===== src/rtl/user_input_fifo.sv =====
// user_input_fifo: valid/ack buffered FIFO between a leaf interface and a user kernel input stream
module user_input_fifo #(
  parameter int PAYLOAD_BITS      = 32,
  parameter int DEPTH_BITS        = 4,
  parameter int ALMOST_FULL_LEVEL = 12
) (
  input  logic                    clk,
  input  logic                    reset,
  input  logic [PAYLOAD_BITS-1:0] din_leaf_interface2fifo,
  input  logic                    vld_interface2fifo,
  output logic                    ack_fifo2interface,
  output logic [PAYLOAD_BITS-1:0] dout_fifo2user,
  output logic                    vld_fifo2user,
  input  logic                    ack_user2fifo,
  input  logic                    flush,
  output logic [DEPTH_BITS:0]     count,
  output logic                    almost_full
);
  localparam logic [DEPTH_BITS:0] FULL = (DEPTH_BITS+1)'(1 << DEPTH_BITS);
  localparam logic [DEPTH_BITS:0] AF   = (DEPTH_BITS+1)'(ALMOST_FULL_LEVEL);
  logic [PAYLOAD_BITS-1:0] mem [1 << DEPTH_BITS];
  logic [DEPTH_BITS-1:0]   wr_ptr_q, wr_ptr_d, rd_ptr_q, rd_ptr_d;
  logic [DEPTH_BITS:0]     count_q, count_d;
  logic                    wr, rd;
  // handshakes and outputs; reset gating keeps ack low while held in reset
  always_comb begin
    ack_fifo2interface = reset && (count_q != FULL) && !flush;
    vld_fifo2user      = count_q != '0;
    wr                 = vld_interface2fifo && ack_fifo2interface;
    rd                 = vld_fifo2user && ack_user2fifo && !flush;
    dout_fifo2user     = vld_fifo2user ? mem[rd_ptr_q] : '0;
    count              = count_q;
    almost_full        = count_q >= AF;
  end
  // next pointer and occupancy; flush clears everything and discards transfers
  always_comb begin
    wr_ptr_d = flush ? '0 : wr_ptr_q + DEPTH_BITS'(wr);
    rd_ptr_d = flush ? '0 : rd_ptr_q + DEPTH_BITS'(rd);
    count_d  = flush ? '0 : count_q + (DEPTH_BITS+1)'(wr) - (DEPTH_BITS+1)'(rd);
  end
  // state registers with asynchronous active-low reset
  always_ff @(posedge clk or negedge reset) begin
    if (!reset) begin
      wr_ptr_q <= '0;
      rd_ptr_q <= '0;
      count_q  <= '0;
    end else begin
      wr_ptr_q <= wr_ptr_d;
      rd_ptr_q <= rd_ptr_d;
      count_q  <= count_d;
    end
  end
  // storage array, not reset; stale words are masked by count
  always_ff @(posedge clk) begin
    if (wr) mem[wr_ptr_q] <= din_leaf_interface2fifo;
  end
endmodule


===== config.mk =====
export PLATFORM = asap7
export DESIGN_NAME = user_input_fifo
export DESIGN_NICKNAME = d
export VERILOG_FILES = /design/src/rtl/user_input_fifo.sv
export SDC_FILE = /design/constraint.sdc
export NUM_CORES = 1
export LEC_CHECK = 0
export BUFFER_PORTS_ARGS = -buffer_cell BUFx4_ASAP7_75t_R
export CORE_MARGIN = 3
export CORE_UTILIZATION = 25
export CORNER = WC
export DETAILED_ROUTE_END_ITERATION = 8
export GPL_TIMING_DRIVEN = 0
export PLACE_DENSITY_LB_ADDON = 0.08
export SETUP_SLACK_MARGIN = 15.0
export SLEW_MARGIN = 10
export SYNTH_ARGS = -nofsm -noshare
export SYNTH_HDL_FRONTEND = slang
export SYNTH_SLANG_ARGS = --single-unit

===== constraint.sdc =====
# times in ps, capacitances in fF
create_clock -name clk -period 673 [get_ports clk]
set_input_delay 134.6 -clock clk [delete_from_list [all_inputs] [get_ports clk]]
set_output_delay 134.6 -clock clk [all_outputs]
set_load 1 [all_outputs]

* Word level (Yosys, flattened, before mapping)
Memory sizes are Yosys's and may differ from the RTL's.
Cells that the tools add are included.
Widths: inputs -> output; s select.
** Operators by class
- $add $sub $neg :: 4
- Magnitude comparators :: 1
- Eq/ne operators :: 1
- Multiplexer cells :: 6
- Reductions and logical operators :: 7
** Operators with widths (number)
- $mux 32 :: 1
- $add 4x1->4 :: 2
- $mux 4 :: 2
- $add 5x1->5 :: 1
- $ge 5x4->1 const B :: 1
- $logic_and 1x1->1 :: 5
- $mux 5 :: 1
- $ne 5x5->1 const B :: 1
- $reduce_bool 5->1 :: 1
- $sub 5x1->5 :: 1
- $mux 1 :: 2
- $logic_not 1->1 :: 1
** Word-level totals
- Register bits after elaboration :: 13
- Memory bits (writable) :: 512
- Bits of input ports :: 37
- Output and inout bits :: 40
- Logic and storage cells :: 23
- Memories kept :: 1
** Memories
- mem :: words 16, bits a word 32, rd ports 1, clocked after Yosys merged registers in 0, write ports 1, RTL line 21 : logic [PAYLOAD_BITS-1:0] mem [1 << DEPTH_BITS];

* Depth between registers and ports, before layout
Gate-level depths: netlist of the first run.
- Word-level depth :: 7
- Depth in mapped cells :: 13
- Depth with buffers taken out :: 11

* Worst setup path after synthesis of the first run
No wires, ideal clock.
- Kind :: input to register
- Start :: input flush
- End :: register count_q[4], in the netlist count[4]
- Setup time :: 35.0 ps
- Data arrival time :: 587.2 ps
- Required time :: 638.0 ps
- Setup slack :: 50.8 ps
- Stages on the path :: 13
- Buffers on the path :: 2
- Cells stage by stage :: BUFx6f -> INVx1 -> BUFx2 -> AND2x2 -> AND3x1 -> NOR2x1 -> NOR2x1 -> FAx1 -> OR4x1 -> INVx1 -> AO21x1 -> XNOR2x2 -> NOR2x1
** On the way
- Word-level cells in the longest chain between the ends :: 6
- Elaborated cells between the ends (all ways) :: 7
- Classes of those cells :: 2 x add/sub; 1 x mux; 4 x reduce/logical
** Ends and longest elaborated chain
- start: declaration :: RTL line 15 : input logic flush,
- $logic_not 1->1 :: RTL line 27, 30
- $logic_and 1x1->1 :: RTL line 27 : ack_fifo2interface = reset && (count_q != FULL) && !flush;
- $logic_and 1x1->1 :: RTL line 29 : wr = vld_interface2fifo && ack_fifo2interface;
- $add 5x1->5 :: RTL line 39 : count_d = flush ? '0 : count_q + (DEPTH_BITS+1)'(wr) - (DEPTH_BITS+1)'(rd);
- $sub 5x1->5 :: RTL line 39
- $mux 5 (*) :: RTL line 39
- named net count_d[4] :: RTL line 23 : logic [DEPTH_BITS:0] count_q, count_d;
- end signal: assignment :: RTL line 50 : count_q <= count_d;
- end: declaration :: RTL line 23
Mark *: on every way through the listed nets, which the timed path passes. The rest lies on a longest branch.

* Worst setup path after layout of the first run
- Start :: register rd_ptr_q[1]
- End :: output dout_fifo2user[22]
** On the way
- Word-level cells in the longest chain between the ends :: 2
** Ends and longest elaborated chain
- start: declaration :: RTL line 22 : logic [DEPTH_BITS-1:0] wr_ptr_q, wr_ptr_d, rd_ptr_q, rd_ptr_d;
- start signal: assignment :: RTL line 49 : rd_ptr_q <= rd_ptr_d;
- $mem_v2 16x32
- $mux 32 :: RTL line 31 : dout_fifo2user = vld_fifo2user ? mem[rd_ptr_q] : '0;
- end: declaration :: RTL line 12 : output logic [PAYLOAD_BITS-1:0] dout_fifo2user,
Every way passes these cells.

==> results of run 1 <==
## power by group
part	internal, uW	total [uW]	switching, uW
logic	381	662	277
clock network	358	636	277
registers	819	867	46.3
## synthesized netlist by cell type, drive strengths merged
cell type | n | area share, %
NAND2 | 485 | 12
OA21 | 225 | 6.4
AOI21 | 2 | 0.065
INV | 274 | 3.4
OR3 | 132 | 3.2
AND4 | 14 | 0.40
DFFHQN | 512 | 42
AO33 | 32 | 1.3
OR2 | 1 | 0.024
OR5 | 2 | 0.065
DFFASRHQN | 13 | 1.4
NOR2 | 293 | 7.2
AND2 | 6 | 0.15
AND3 | 9 | 0.22
NOR3 | 1 | 0.045
OR4 | 10 | 0.29
XOR2 | 2 | 0.090
AO21 | 292 | 7.2
TIEHI | 1 | 0.012
OAI21 | 4 | 0.13
BUF | 254 | 6.1
OA211 | 257 | 8.4
AND5 | 1 | 0.033
XNOR2 | 4 | 0.18
FA | 1 | 0.057
## metrics by stage
stage | total power [uW] | cells | util (%) | worst slack (ps) | cell area, um^2
2_1_floorplan | 1300 | 2839 | - | 50.8 | 358
3_3_place_gp | 1490 | 3262 | 26.5 | -77.6 | 375
3_5_place_dp | 1490 | 3262 | 26.5 | -76.2 | 375
4_1_cts | 2180 | 3345 | 28.5 | -87.0 | 404
5_1_grt | 2230 | 3345 | 28.6 | -99.7 | 405
6_report | 2160 | 3345 | 28.6 | -77.0 | 405
## metal layers
metal | vias to the layer above | global-route usage [%] | share of wire (%)
M6 | 8 | 0 | 0
M3 | 970 | 14.4 | 49
M2 | 14900 | 16.5 | 44
M4 | 129 | 1.34 | 5.2
M5 | 6 | 1.10 | 1.9
M7 | - | 0.118 | 0.19
M1 | 9615 | - | -
## critical path: cells and delay by family (launching register included)
kind                   cells  cell delay, ps
DFF                        1              92
AOI/OAI and AO/OA          2             130
buffers and inverters      5             176
and+or+nand+nor            1              62
## cell families (layout without fill, tap and decap cells)
group / after synthesis / count (layout) / share of synthesized area [%]
other cells: 1 / 13 / 0.0122
flops: 525 / 525 / 43.2
simple gates: 954 / 954 / 23.5
compound gates: 812 / 812 / 23.5
fa+ha+maj: 1 / 1 / 0.0572
buf+inv: 528 / 686 / 9.47
xor+xnor: 6 / 6 / 0.269
## registers in the layout, indices dropped and copies added, names as in the netlist
signal and count:
mem 512, count 5, rd_ptr_q 4, wr_ptr_q 4
## final timing paths
| kind | from | to | cells after the start |
|---|---|---|---|
| min reg2reg | mem[15][28] | mem[15][28] | 2 |
| max | rd_ptr_q[1] | dout_fifo2user[22] | 8 |
| min in group asynchronous | reset | count[4] | 2 |
| max reg2reg | count[1] | count[4] | 13 |
| max in group asynchronous | reset | wr_ptr_q[1] | 2 |
| min | flush | count[4] | 2 |
## layout make-up
class	instances	area, um^2
fillers	6436	1010
multi-input cells	1773	169
flip-flops and latches	525	154
plain buffers	254	32.0
clock buffers	55	14.6
inverters	274	12.0
repair buffers	97	11.7
well taps	348	10.1
tie cells	13	0.569
clock inverters	6	0.510
## what timing repair did
item	4_1_cts	5_1_grt
endpoints found under the hold margin	13	0
setup buffers	10	0
resized for setup	329	13
hold buffers	1	0
cloned	11	0
setup endpoints to repair	33	33
pin swaps	59	16
==> PnR_summary.wiki, run 1 <==
{| class="wikitable"
! Metric !! Value
|-
| Commonest cells after routing, fill and taps aside || DFFHQNx1_ASAP7_75t_R, NAND2x1_ASAP7_75t_R, NOR2x1_ASAP7_75t_R
|-
| DRC violation count after routing || 0
|-
| Global-route wire length before repair || 15.7 mm
|-
| Data required time at the worst endpoint || 538 ps
|-
| Power density over the cells || 5350 nW/um^2
|-
| CTS Buf Count || 35
|-
| Number of max-slew violations in the final report || 0
|-
| Via-per-instance ratio || 7.66
|-
| Vias post-DR || 25600
|-
| Flops & latches, synth || around 530
|-
| CP Data Arrival Time || 615 ps
|-
| Fin nets || 3011
|-
| Post-detail-place hpwl || 8.50 mm
|-
| Routed length on M4 || about 600 um
|-
| Netlist cell types || 31
|-
| Worst-Margin Slew || between 100 and 150 ps
|-
| Grt total ovfl || 0
|-
| Pin count of the biggest net entering global routing || 22
|-
| Final weighted congestion in routability-driven placement || 0.580
|-
| Count of max-cap constraint violations || 0
|-
| H-Tree Level Count || 2
|-
| Number of core rows || about 140
|-
| Wl on M2 || 5.07 mm
|-
| Class of the most critical hold timing path || primary input to register
|-
| Largest voltage drop on the vdd net || 0.00235 V
|-
| Critical path, cell by cell || BUFx6f > BUFx12f > BUFx12f > BUFx12f > OA211x2 > OR3x1 > AO33x2 > BUFx6f
|-
| Clock root buffer master || BUFx8_ASAP7_75t_R
|-
| Tightest hold margin || 14.1 ps
|-
| Number of diodes added for antenna fixing || 0
|-
| Global router's overall resource usage || 6.95%
|-
| Number of hold violations in the final report || 0
|-
| Clock skew || around 14 ps
|-
| Slowest stage delay, CP || 92 ps
|-
| Commonest non-fill, non-tap cell in the layout || DFFHQNx1_ASAP7_75t_R
|-
| Area growth from synthesis to final layout || 13.4%
|-
| Chip width || ~44 um
|-
| Ratio of cells with drive above 1 in the final layout || about a third
|-
| Final setup violating endpoints || 32
|-
| Crit start category || register
|-
| Vertical die dimension || 43.8 um
|-
| Clk slew on worst S/H paths || 23 ps
|-
| Number of primary I/O pins || 77
|-
| Clock sink count || 525
|-
| Total wire length || 11.5 mm
|-
| Detail Route Antenna Nets || 0
|-
| Post-synthesis cell area || 357 um^2
|-
| Maximum net fanout on the critical path || 10
|-
| Critical Setup Path Class || register to primary output
|-
| Number of buffers between clock root and the deepest sink || 3
|-
| Leakage power total || 5.59 uW
|-
| Crit path top cell by count || BUFx12f_ASAP7_75t_R
|-
| WL per Instance || 3.44 um
|-
| Sum of M3 wire segment lengths after detailed routing || 5.60 mm
|-
| Average cell area after synthesis || 0.126 um^2
|-
| Kind of end point of the critical path || primary output
|-
| Number of global-route vias before repair || about 23000
|-
| Setup repair after global routing missed its margin || true
|-
| Core area || 1420 um^2
|-
| Setup WS post-layout || -77.0 ps
|-
| First-pass iteration count of the detailed router || 4
|-
| Highest-delay cell along the critical path || DFFASRHQNx1_ASAP7_75t_R
|-
| Starting density of the core || 25.2%
|-
| Setup slack of the most critical reg-to-reg path || 46 ps
|-
| Violated checks || negative setup slack
|-
| Clock tree from TritonCTS || built
|-
| Minimum clock period after layout || 750 ps
|-
| Die area || approximately 1900 um^2
|-
| Sequential cell area fraction in the yosys report || ~43%
|-
| Remaining max-slew budget at the tightest pin || 66.8%
|-
| Initial drt markers || 649
|-
| Synthesis Warnings || 1
|-
| Run status || finished, violations left
|-
| Worst skew pair latency || 140 ps
|-
| Final worst-path cycle share || 111%
|-
| Post-route setup TNS || -2116 ps
|-
| Gate count of the mapped netlist || 2827
|-
| Highest clock rate || 1330 MHz
|-
| Total of buffers placed on input and output ports || 75
|}
No activity file was read; power rests on OpenSTA's default activity.
==> run 2, diff against run 1 <==
- CORE_UTILIZATION: 25 -> 62
- SETUP_SLACK_MARGIN: 15.0 -> not set
==> run 2 against run 1 <==
Effect of this change:
- the flow still finishes with violations (negative setup slack)
- critical endpoint is now dout_fifo2user[11]
- critical path type unchanged
- register-to-register slack worse by 26 ps
- clock skew is 5.1 ps higher
- global-route usage increased by 3.9 points
- die area shrank 53%
- clock-buffer cell count down 5
- worst setup slack lost 13 ps
- sequential power about the same
- design area fell by 4.5%
- sequential cell count did not move
- total power is 7.2% lower
- sequential share of layout area is 1.8 points higher
==> PnR_summary.wiki, run 2 (same netlist as run 1, synthesis figures left out) <==
{| class="wikitable"
! Metric !! Value
|-
| Data required time at the worst endpoint || 538 ps (about the same)
|-
| First-pass iteration count of the detailed router || 4 (unchanged)
|-
| Run status || finished, violations left (unchanged)
|-
| Number of diodes added for antenna fixing || 0 (unchanged)
|-
| Critical path, cell by cell || INVx2 > BUFx6f > BUFx2 > OA211x2 > OR3x1 > AO33x2 > BUFx4 (was BUFx6f > BUFx12f > BUFx12f > BUFx12f > OA211x2 > OR3x1 > AO33x2 > BUFx6f)
|-
| Vias post-DR || 25500 (was 25600)
|-
| Highest clock rate || 1310 MHz (was 1330 MHz)
|-
| Crit start category || register (unchanged)
|-
| Fin nets || 2992 (was 3011)
|-
| Worst skew pair latency || 150 ps (was 140 ps)
|-
| Power density over the cells || 5200 nW/um^2 (was 5350 nW/um^2)
|-
| Final weighted congestion in routability-driven placement || 0.638 (was 0.580)
|-
| FF/Latch Area || 154 um^2 (unchanged)
|-
| Net Switching || 541 uW (was 601 uW)
|-
| Switching fraction of total power || 27.0% (was 27.8%)
|-
| Sequential share of power || 43.2% (was 40.0%)
|-
| Highest-delay cell along the critical path || DFFASRHQNx1_ASAP7_75t_R (unchanged)
|-
| Setup WS post-layout || -90.5 ps (was -77.0 ps)
|-
| Total wire length || 8.51 mm (was 11.5 mm)
|-
| Top register by number of flip-flops || mem (unchanged)
|-
| Number of global-route vias before repair || 22500 (was 22800)
|-
| Tightest hold margin || 12.2 ps (was 14.1 ps)
|-
| Total area of multi-input combinational cells || 169 um^2 (unchanged)
|-
| Chip width || 30.0 um (was 43.8 um)
|-
| Setup repair after global routing missed its margin || true (unchanged)
|-
| Vertical die dimension || 30.0 um (was 43.8 um)
|-
| Initial drt markers || 646 (was 649)
|-
| Core area || 562 um^2 (was 1420 um^2)
|-
| Kind of end point of the critical path || primary output (unchanged)
|-
| Slowest stage delay, CP || 120 ps (was 92 ps)
|-
| Total of buffers placed on input and output ports || 75 (unchanged)
|-
| Pin count of the biggest net entering global routing || 24 (was 22)
|-
| Violated checks || negative setup slack (unchanged)
|-
| Global-route wire length before repair || 12.5 mm (was 15.7 mm)
|-
| Maximum net fanout on the critical path || 10 (unchanged)
|-
| Clock sink count || 525 (unchanged)
|-
| Number of hold violations in the final report || 0 (unchanged)
|-
| Leakage power total || 5.13 uW (was 5.59 uW)
|-
| # fillers || 3023 (was 6436)
|-
| Number of core rows || 87 (was 139)
|-
| CP Data Arrival Time || 629 ps (was 615 ps)
|-
| Commonest non-fill, non-tap cell in the layout || DFFHQNx1_ASAP7_75t_R (unchanged)
|-
| H-Tree Level Count || 1 (was 2)
|-
| Wl on M2 || 2.97 mm (was 5.07 mm)
|-
| Flip-flop count of the largest register, all copies and words added || 512 (unchanged)
|-
| DRC violation count after routing || 0 (unchanged)
|-
| Largest voltage drop on the vdd net || 0.00228 V (was 0.00235 V)
|-
| Share of power burned in the clock network || 27.8% (was 29.4%)
|-
| Clock root buffer master || BUFx8_ASAP7_75t_R (unchanged)
|-
| Area growth from synthesis to final layout || 8.24% (was 13.4%)
|-
| Post-route setup TNS || -2703 ps (was -2116 ps)
|-
| CTS Buf Count || 30 (was 35)
|-
| Number of buffers between clock root and the deepest sink || 3 (unchanged)
|-
| Final setup violating endpoints || 32 (unchanged)
|-
| Sum of M3 wire segment lengths after detailed routing || 4.24 mm (was 5.60 mm)
|-
| Number of standard cells in the final layout excluding fillers || 3150 (was 3345)
|-
| Combinational cell fraction of total power || 29.0% (was 30.6%)
|-
| Number of max-slew violations in the final report || 0 (unchanged)
|-
| Via-per-instance ratio || 8.10 (was 7.66)
|-
| Number of primary I/O pins || 77 (unchanged)
|-
| Top layer reached by signal wires || M5 (was M7)
|-
| Clock tree from TritonCTS || built (unchanged)
|-
| Worst-Margin Slew || 167 ps (was 106 ps)
|-
| Clock skew || 18.9 ps (was 13.8 ps)
|-
| Count of max-cap constraint violations || 0 (unchanged)
|-
| Starting density of the core || 63.5% (was 25.2%)
|-
| Minimum clock period after layout || 763 ps (was 750 ps)
|-
| Number of placed instances with taps included || 3088 (was 3262)
|-
| Commonest cells after routing, fill and taps aside || DFFHQNx1_ASAP7_75t_R, NAND2x1_ASAP7_75t_R, NOR2x1_ASAP7_75t_R (unchanged)
|-
| Post-detail-place hpwl || 6.42 mm (was 8.50 mm)
|-
| WL per Instance || 2.70 um (was 3.44 um)
|-
| Remaining max-slew budget at the tightest pin || 47.9% (was 66.8%)
|-
| Die area || 900 um^2 (was 1920 um^2)
|-
| Detail Route Antenna Nets || 0 (unchanged)
|-
| Clk slew on worst S/H paths || 24 ps (was 23 ps)
|-
| Final worst-path cycle share || 113% (was 111%)
|-
| Critical Setup Path Class || register to primary output (unchanged)
|-
| Global router's overall resource usage || 10.9% (was 6.95%)
|-
| Class of the most critical hold timing path || primary input to async pin (was primary input to register)
|-
| Ratio of cells with drive above 1 in the final layout || 30.9% (was 31.5%)
|-
| Internal Power || 1460 uW (was 1560 uW)
|-
| Grt total ovfl || 0 (unchanged)
|-
| Routed length on M4 || 981 um (was 603 um)
|}
-- run 2: cell count changes in the layout (fill, tap and decap cells not counted), moves of 2 or more --
cell	previous run	this run
BUFx10_ASAP7_75t_R	8	5
BUFx12f_ASAP7_75t_R	49	3
BUFx16f_ASAP7_75t_R	32	28
BUFx2_ASAP7_75t_R	111	134
BUFx3_ASAP7_75t_R	36	51
BUFx4_ASAP7_75t_R	49	75
BUFx4f_ASAP7_75t_R	45	54
BUFx6f_ASAP7_75t_R	68	32
BUFx8_ASAP7_75t_R	5	3
INVx3_ASAP7_75t_R	5	2
-- run 2: per-layer routing --
layer,vias up,GRT usage (%)
M1,9575,-
M2,13900,24.0
M3,1767,23.4
M4,215,2.17
M5,0,2.70
M6,0,0
M7,-,0
-- run 2: repair_timing --
| item | in CTS | in global routing |
|---|---|---|
| hold buffers | 2 | 0 |
| setup buffers | 6 | 0 |
| resized for setup | 108 | 5 |
| endpoints found under the hold margin | 15 | 0 |
| pin swaps | 0 | 0 |
| endpoints found under the setup margin | 33 | 32 |
-- run 2: worst max-delay path, delay by kind of cell (launching register included) --
family          cells  cell delay, ps
flops               1             120
compound gates      2             133
simple gates        1              48
buf+inv             4             174
-- run 2: path summary, 6_finish.rpt --
path                        startpoint  slack (ps)            endpoint  cells past startpoint
max                        rd_ptr_q[0]         -90  dout_fifo2user[11]                      7
min                              reset          12            count[1]                      2
max reg2reg                   count[1]          20            count[4]                     13
min reg2reg                mem[15][12]          97         mem[15][12]                      2
max in group asynchronous        reset         619         rd_ptr_q[2]                      2
min in group clk                 flush          28            count[4]                      3
-- run 2: layout make-up --
type	instances	share of cell area [%]
tie cells	13	0.147
clock inverters	4	0.147
well taps	174	1.31
flip-flops and latches	525	39.9
inverters	274	3.11
plain buffers	254	6.27
clock buffers	50	3.24
repair buffers	83	2.14
multi-input cells	1773	43.7
-- run 2: power groups by stage --
stage	registers [uW]	clock network [uW]	logic (uW)
2_1_floorplan	886	0	413
3_3_place_gp	894	0	557
3_5_place_dp	894	0	562
4_1_cts	867	558	580
5_1_grt	870	580	604
6_report	867	559	583
-- run 2: through the flow --
| stage | utilization, % | setup WS (ps) | area [um^2] | total power, uW |
|---|---|---|---|---|
| final | 68.8 | -90.5 | 386 | 2010 |
| after global routing | 68.8 | -98.3 | 386 | 2050 |
| after CTS | 68.8 | -83.9 | 386 | 2010 |
| after detailed placement | 65.9 | 1.38 | 370 | 1460 |
| after global placement | 65.9 | 5.59 | 370 | 1450 |
| after floorplan | - | 50.8 | 358 | 1300 |
==> run 3, diff against run 2 <==
- ABC_AREA: not set -> 1
==> run 3 against run 2 <==
Effect of this change:
- the run still ends with negative setup slack unresolved
- worst setup slack better by 43 ps
- die area is 11% higher
- sequential power is 1% lower
- area after synthesis is 14% higher
- fmax is 5.9% higher
- first-iteration DRC count is 4.6% higher
- sequential cell count stayed put
- register-to-register slack better by 10 ps
- combinational power is 18% higher
- largest power group unchanged
==> PnR_summary.wiki, run 3 <==
{| class="wikitable"
! Metric !! Value
|-
| Run status || finished, violations left (unchanged)
|-
| Violated checks || negative setup slack (unchanged)
|-
| Data required time at the worst endpoint || 538 ps (about the same)
|-
| Total wire length || 13.0 mm (was 8.51 mm)
|-
| Critical Setup Path Class || register to primary output (unchanged)
|-
| CP Data Arrival Time || 586 ps (was 629 ps)
|-
| Routed length on M4 || 2.33 mm (was 981 um)
|-
| Vias post-DR || 32200 (was 25500)
|-
| Crit start category || register (unchanged)
|-
| Flops & latches, synth || 525 (unchanged)
|-
| Sum of M3 wire segment lengths after detailed routing || 6.22 mm (was 4.24 mm)
|-
| Setup repair after global routing missed its margin || true (unchanged)
|-
| Number of global-route vias before repair || 27900 (was 22500)
|-
| Largest voltage drop on the vdd net || 0.00244 V (was 0.00228 V)
|-
| Pin count of the biggest net entering global routing || 25 (was 24)
|-
| Core occupancy in the finished layout || 69.4% (was 68.8%)
|-
| Top cells by area in the synthesized netlist || DFFHQNx1_ASAP7_75t_R, AO21x1_ASAP7_75t_R, OAI21x1_ASAP7_75t_R (was DFFHQNx1_ASAP7_75t_R, NAND2x1_ASAP7_75t_R, OA211x2_ASAP7_75t_R)
|-
| Number of max-slew violations in the final report || 0 (unchanged)
|-
| Setup slack of the most critical reg-to-reg path || 31 ps (was 20 ps)
|-
| Setup slack at placement || -41.4 ps (was 1.38 ps)
|-
| Number of diodes added for antenna fixing || 0 (unchanged)
|-
| Netlist cell types || 28 (was 31)
|-
| Power density over the cells || 4800 nW/um^2 (was 5200 nW/um^2)
|-
| Origin of the worst setup path || rd_ptr_q[2] (was rd_ptr_q[0])
|-
| Clock tree from TritonCTS || built (unchanged)
|-
| Synth top cells by count || AO21x1_ASAP7_75t_R, DFFHQNx1_ASAP7_75t_R, OAI21x1_ASAP7_75t_R (was DFFHQNx1_ASAP7_75t_R, NAND2x1_ASAP7_75t_R, NOR2x1_ASAP7_75t_R)
|-
| Minimum clock period after layout || 721 ps (was 763 ps)
|-
| Post-route setup TNS || -1297 ps (was -2703 ps)
|-
| Final setup violating endpoints || 32 (unchanged)
|-
| Sequential cell area fraction in the yosys report || 37.8% (was 43.2%)
|-
| Final worst-path cycle share || 107% (was 113%)
|-
| Flip-flop count of the largest register, all copies and words added || 512 (unchanged)
|-
| Class of the most critical hold timing path || primary input to async pin (unchanged)
|-
| Maximum net fanout on the critical path || 10 (unchanged)
|-
| Top register by number of flip-flops || mem (unchanged)
|-
| Final weighted congestion in routability-driven placement || 0.662 (was 0.638)
|-
| Clock root buffer master || BUFx8_ASAP7_75t_R (unchanged)
|-
| Worst setup path endpoint || dout_fifo2user[29] (was dout_fifo2user[11])
|-
| Area growth from synthesis to final layout || 10.6% (was 8.24%)
|-
| First-pass iteration count of the detailed router || 4 (unchanged)
|-
| Clock sink count || 525 (unchanged)
|-
| Most common flop cell mapped by yosys || DFFHQNx1_ASAP7_75t_R (unchanged)
|-
| WL per Instance || 3.55 um (was 2.70 um)
|-
| DRC violation count after routing || 0 (unchanged)
|-
| Number of hold violations in the final report || 0 (unchanged)
|-
| Critical path, cell by cell || INVx1 > BUFx2 > BUFx3 > AO21x1 > AO21x1 > AOI21x1 > BUFx4f (was INVx2 > BUFx6f > BUFx2 > OA211x2 > OR3x1 > AO33x2 > BUFx4)
|-
| Core area || 650 um^2 (was 562 um^2)
|-
| Grt total ovfl || 0 (unchanged)
|-
| Fin nets || 3449 (was 2992)
|-
| Wl on M2 || 3.93 mm (was 2.97 mm)
|-
| Cell count of the worst reg-to-reg path || 16 (was 13)
|-
| Leading area contributor after synthesis || DFFHQNx1_ASAP7_75t_R (unchanged)
|-
| Via-per-instance ratio || 8.77 (was 8.10)
|-
| Ratio of cells with drive above 1 in the final layout || 19.9% (was 30.9%)
|-
| Startpoint of the most critical register-to-register path || count[1] (unchanged)
|-
| Total power || 2160 uW (was 2010 uW)
|-
| Kind of cell adding the most delay to the critical path || buffers and inverters (unchanged)
|-
| Total of buffers placed on input and output ports || 75 (unchanged)
|-
| CTS Buf Count || 30 (unchanged)
|-
| Global router's overall resource usage || 14.8% (was 10.9%)
|-
| Standard cell area after detailed placement || 423 um^2 (was 370 um^2)
|-
| Final std cell area, no fill || 451 um^2 (was 386 um^2)
|-
| Commonest non-fill, non-tap cell in the layout || AO21x1_ASAP7_75t_R (was DFFHQNx1_ASAP7_75t_R)
|-
| Clock skew || 19.3 ps (was 18.9 ps)
|-
| Gate count of the mapped netlist || 3268 (was 2827)
|-
| Number of primary I/O pins || 77 (unchanged)
|-
| Yosys top cell area share || 36.6% (was 41.8%)
|-
| Die area || 1000 um^2 (was 900 um^2)
|-
| Starting density of the core || 62.8% (was 63.5%)
|-
| Remaining max-slew budget at the tightest pin || 55.3% (was 47.9%)
|-
| Count of max-cap constraint violations || 0 (unchanged)
|-
| Global-route wire length before repair || 18.0 mm (was 12.5 mm)
|-
| Count of buffer and inverter cells on the critical path || 4 (unchanged)
|-
| Number of buffers between clock root and the deepest sink || 3 (unchanged)
|-
| Initial drt markers || 676 (was 646)
|-
| Worst skew pair latency || 154 ps (was 150 ps)
|-
| Chip width || 31.7 um (was 30.0 um)
|-
| Asr flop ratio synth || 2.48% (unchanged)
|-
| Vertical die dimension || 31.7 um (was 30.0 um)
|-
| Worst-Margin Slew || 143 ps (was 167 ps)
|-
| Kind of end point of the critical path || primary output (unchanged)
|-
| H-Tree Level Count || 1 (unchanged)
|-
| Highest-delay cell along the critical path || DFFASRHQNx1_ASAP7_75t_R (unchanged)
|-
| Commonest cells after routing, fill and taps aside || AO21x1_ASAP7_75t_R, DFFHQNx1_ASAP7_75t_R, OAI21x1_ASAP7_75t_R (was DFFHQNx1_ASAP7_75t_R, NAND2x1_ASAP7_75t_R, NOR2x1_ASAP7_75t_R)
|-
| Average cell area after synthesis || 0.125 um^2 (was 0.126 um^2)
|-
| Top-count cell post-synth || AO21x1_ASAP7_75t_R (was DFFHQNx1_ASAP7_75t_R)
|-
| Post-detail-place hpwl || 9.23 mm (was 6.42 mm)
|-
| Highest clock rate || 1390 MHz (was 1310 MHz)
|-
| Slowest stage delay, CP || 111 ps (was 120 ps)
|-
| Synthesis Warnings || 1 (unchanged)
|-
| Clk slew on worst S/H paths || 25 ps (was 24 ps)
|-
| Leakage power total || 6.23 uW (was 5.13 uW)
|-
| Worst reg2reg endpoint || count[4] (unchanged)
|-
| Levels on crit path || 7 (unchanged)
|-
| Detail Route Antenna Nets || 0 (unchanged)
|-
| Post-synthesis cell area || 408 um^2 (was 357 um^2)
|-
| Number of core rows || 94 (was 87)
|-
| Setup WS post-layout || -47.7 ps (was -90.5 ps)
|-
| Crit path top cell by count || AO21x1_ASAP7_75t_R
|}
==> run 3: per-layer routing <==
metal | GRT usage [%] | vias up | part of all wire (%)
M1 | - | 11200 | -
M2 | 31.7 | 17300 | 30
M3 | 30.2 | 3247 | 48
M4 | 6.31 | 411 | 18
M5 | 3.98 | 22 | 4.1
M6 | 0 | 0 | 0.21
M7 | 0 | - | 0
==> run 3: where the power goes <==
part           internal (uW)  total, uW  switching (uW)
registers                826        856            28.1
logic                    331        689             354
clock network            345        619             274
total                   1500       2160             655
==> run 3: metrics by stage <==
stage,hold WS [ps],instances
2_1_floorplan,91.1,3280
3_3_place_gp,92.9,3591
3_5_place_dp,93.5,3591
4_1_cts,4.99,3661
5_1_grt,4.06,3670
6_report,7.94,3670
==> run 3: worst min-delay path by stage <==
| stage | endpoint | slack, ps | cells past startpoint |
|---|---|---|---|
| floorplan | mem[11][0] | 91 | 2 |
| global placement | mem[3][2] | 93 | 2 |
| detailed placement | mem[11][29] | 93 | 2 |
| CTS | wr_ptr_q[1] | 5 | 2 |
| global route | rd_ptr_q[0] | 4 | 2 |
| finish | wr_ptr_q[3] | 8 | 2 |
==> run 3: area by class of cell <==
type / instances / area (um^2)
well taps: 236 / 6.88
clock buffers: 46 / 13.5
multi-input cells: 2091 / 210
repair inverters: 1 / 0.102
flip-flops and latches: 525 / 154
tie cells: 13 / 0.569
fillers: 3316 / 199
repair buffers: 101 / 11.7
clock inverters: 9 / 1.57
inverters: 311 / 13.7
plain buffers: 337 / 38.7
==> run 3: repair_timing <==
action / 4_1_cts / 5_1_grt
setup buffers: 9 / 3
endpoints found under the setup margin: 33 / 33
hold endpoints to repair: 17 / 0
pin swaps: 30 / 16
cloned: 7 / 6
hold buffers: 2 / 0
resized for setup: 312 / 17
==> run 3: kinds of logic (layout without fill, tap and decap cells) <==
group | Yosys count | count (layout) | synth area share [%]
other | 1 | 13 | 0.0107
DFF | 525 | 525 | 37.8
xor gates and xnor gates | 4 | 4 | 0.157
AOI/OAI and AO/OA | 1268 | 1268 | 30.3
buffers and inverters | 651 | 805 | 10.7
and+or+nand+nor | 818 | 818 | 21.0
adders and majority gates | 1 | 1 | 0.0500
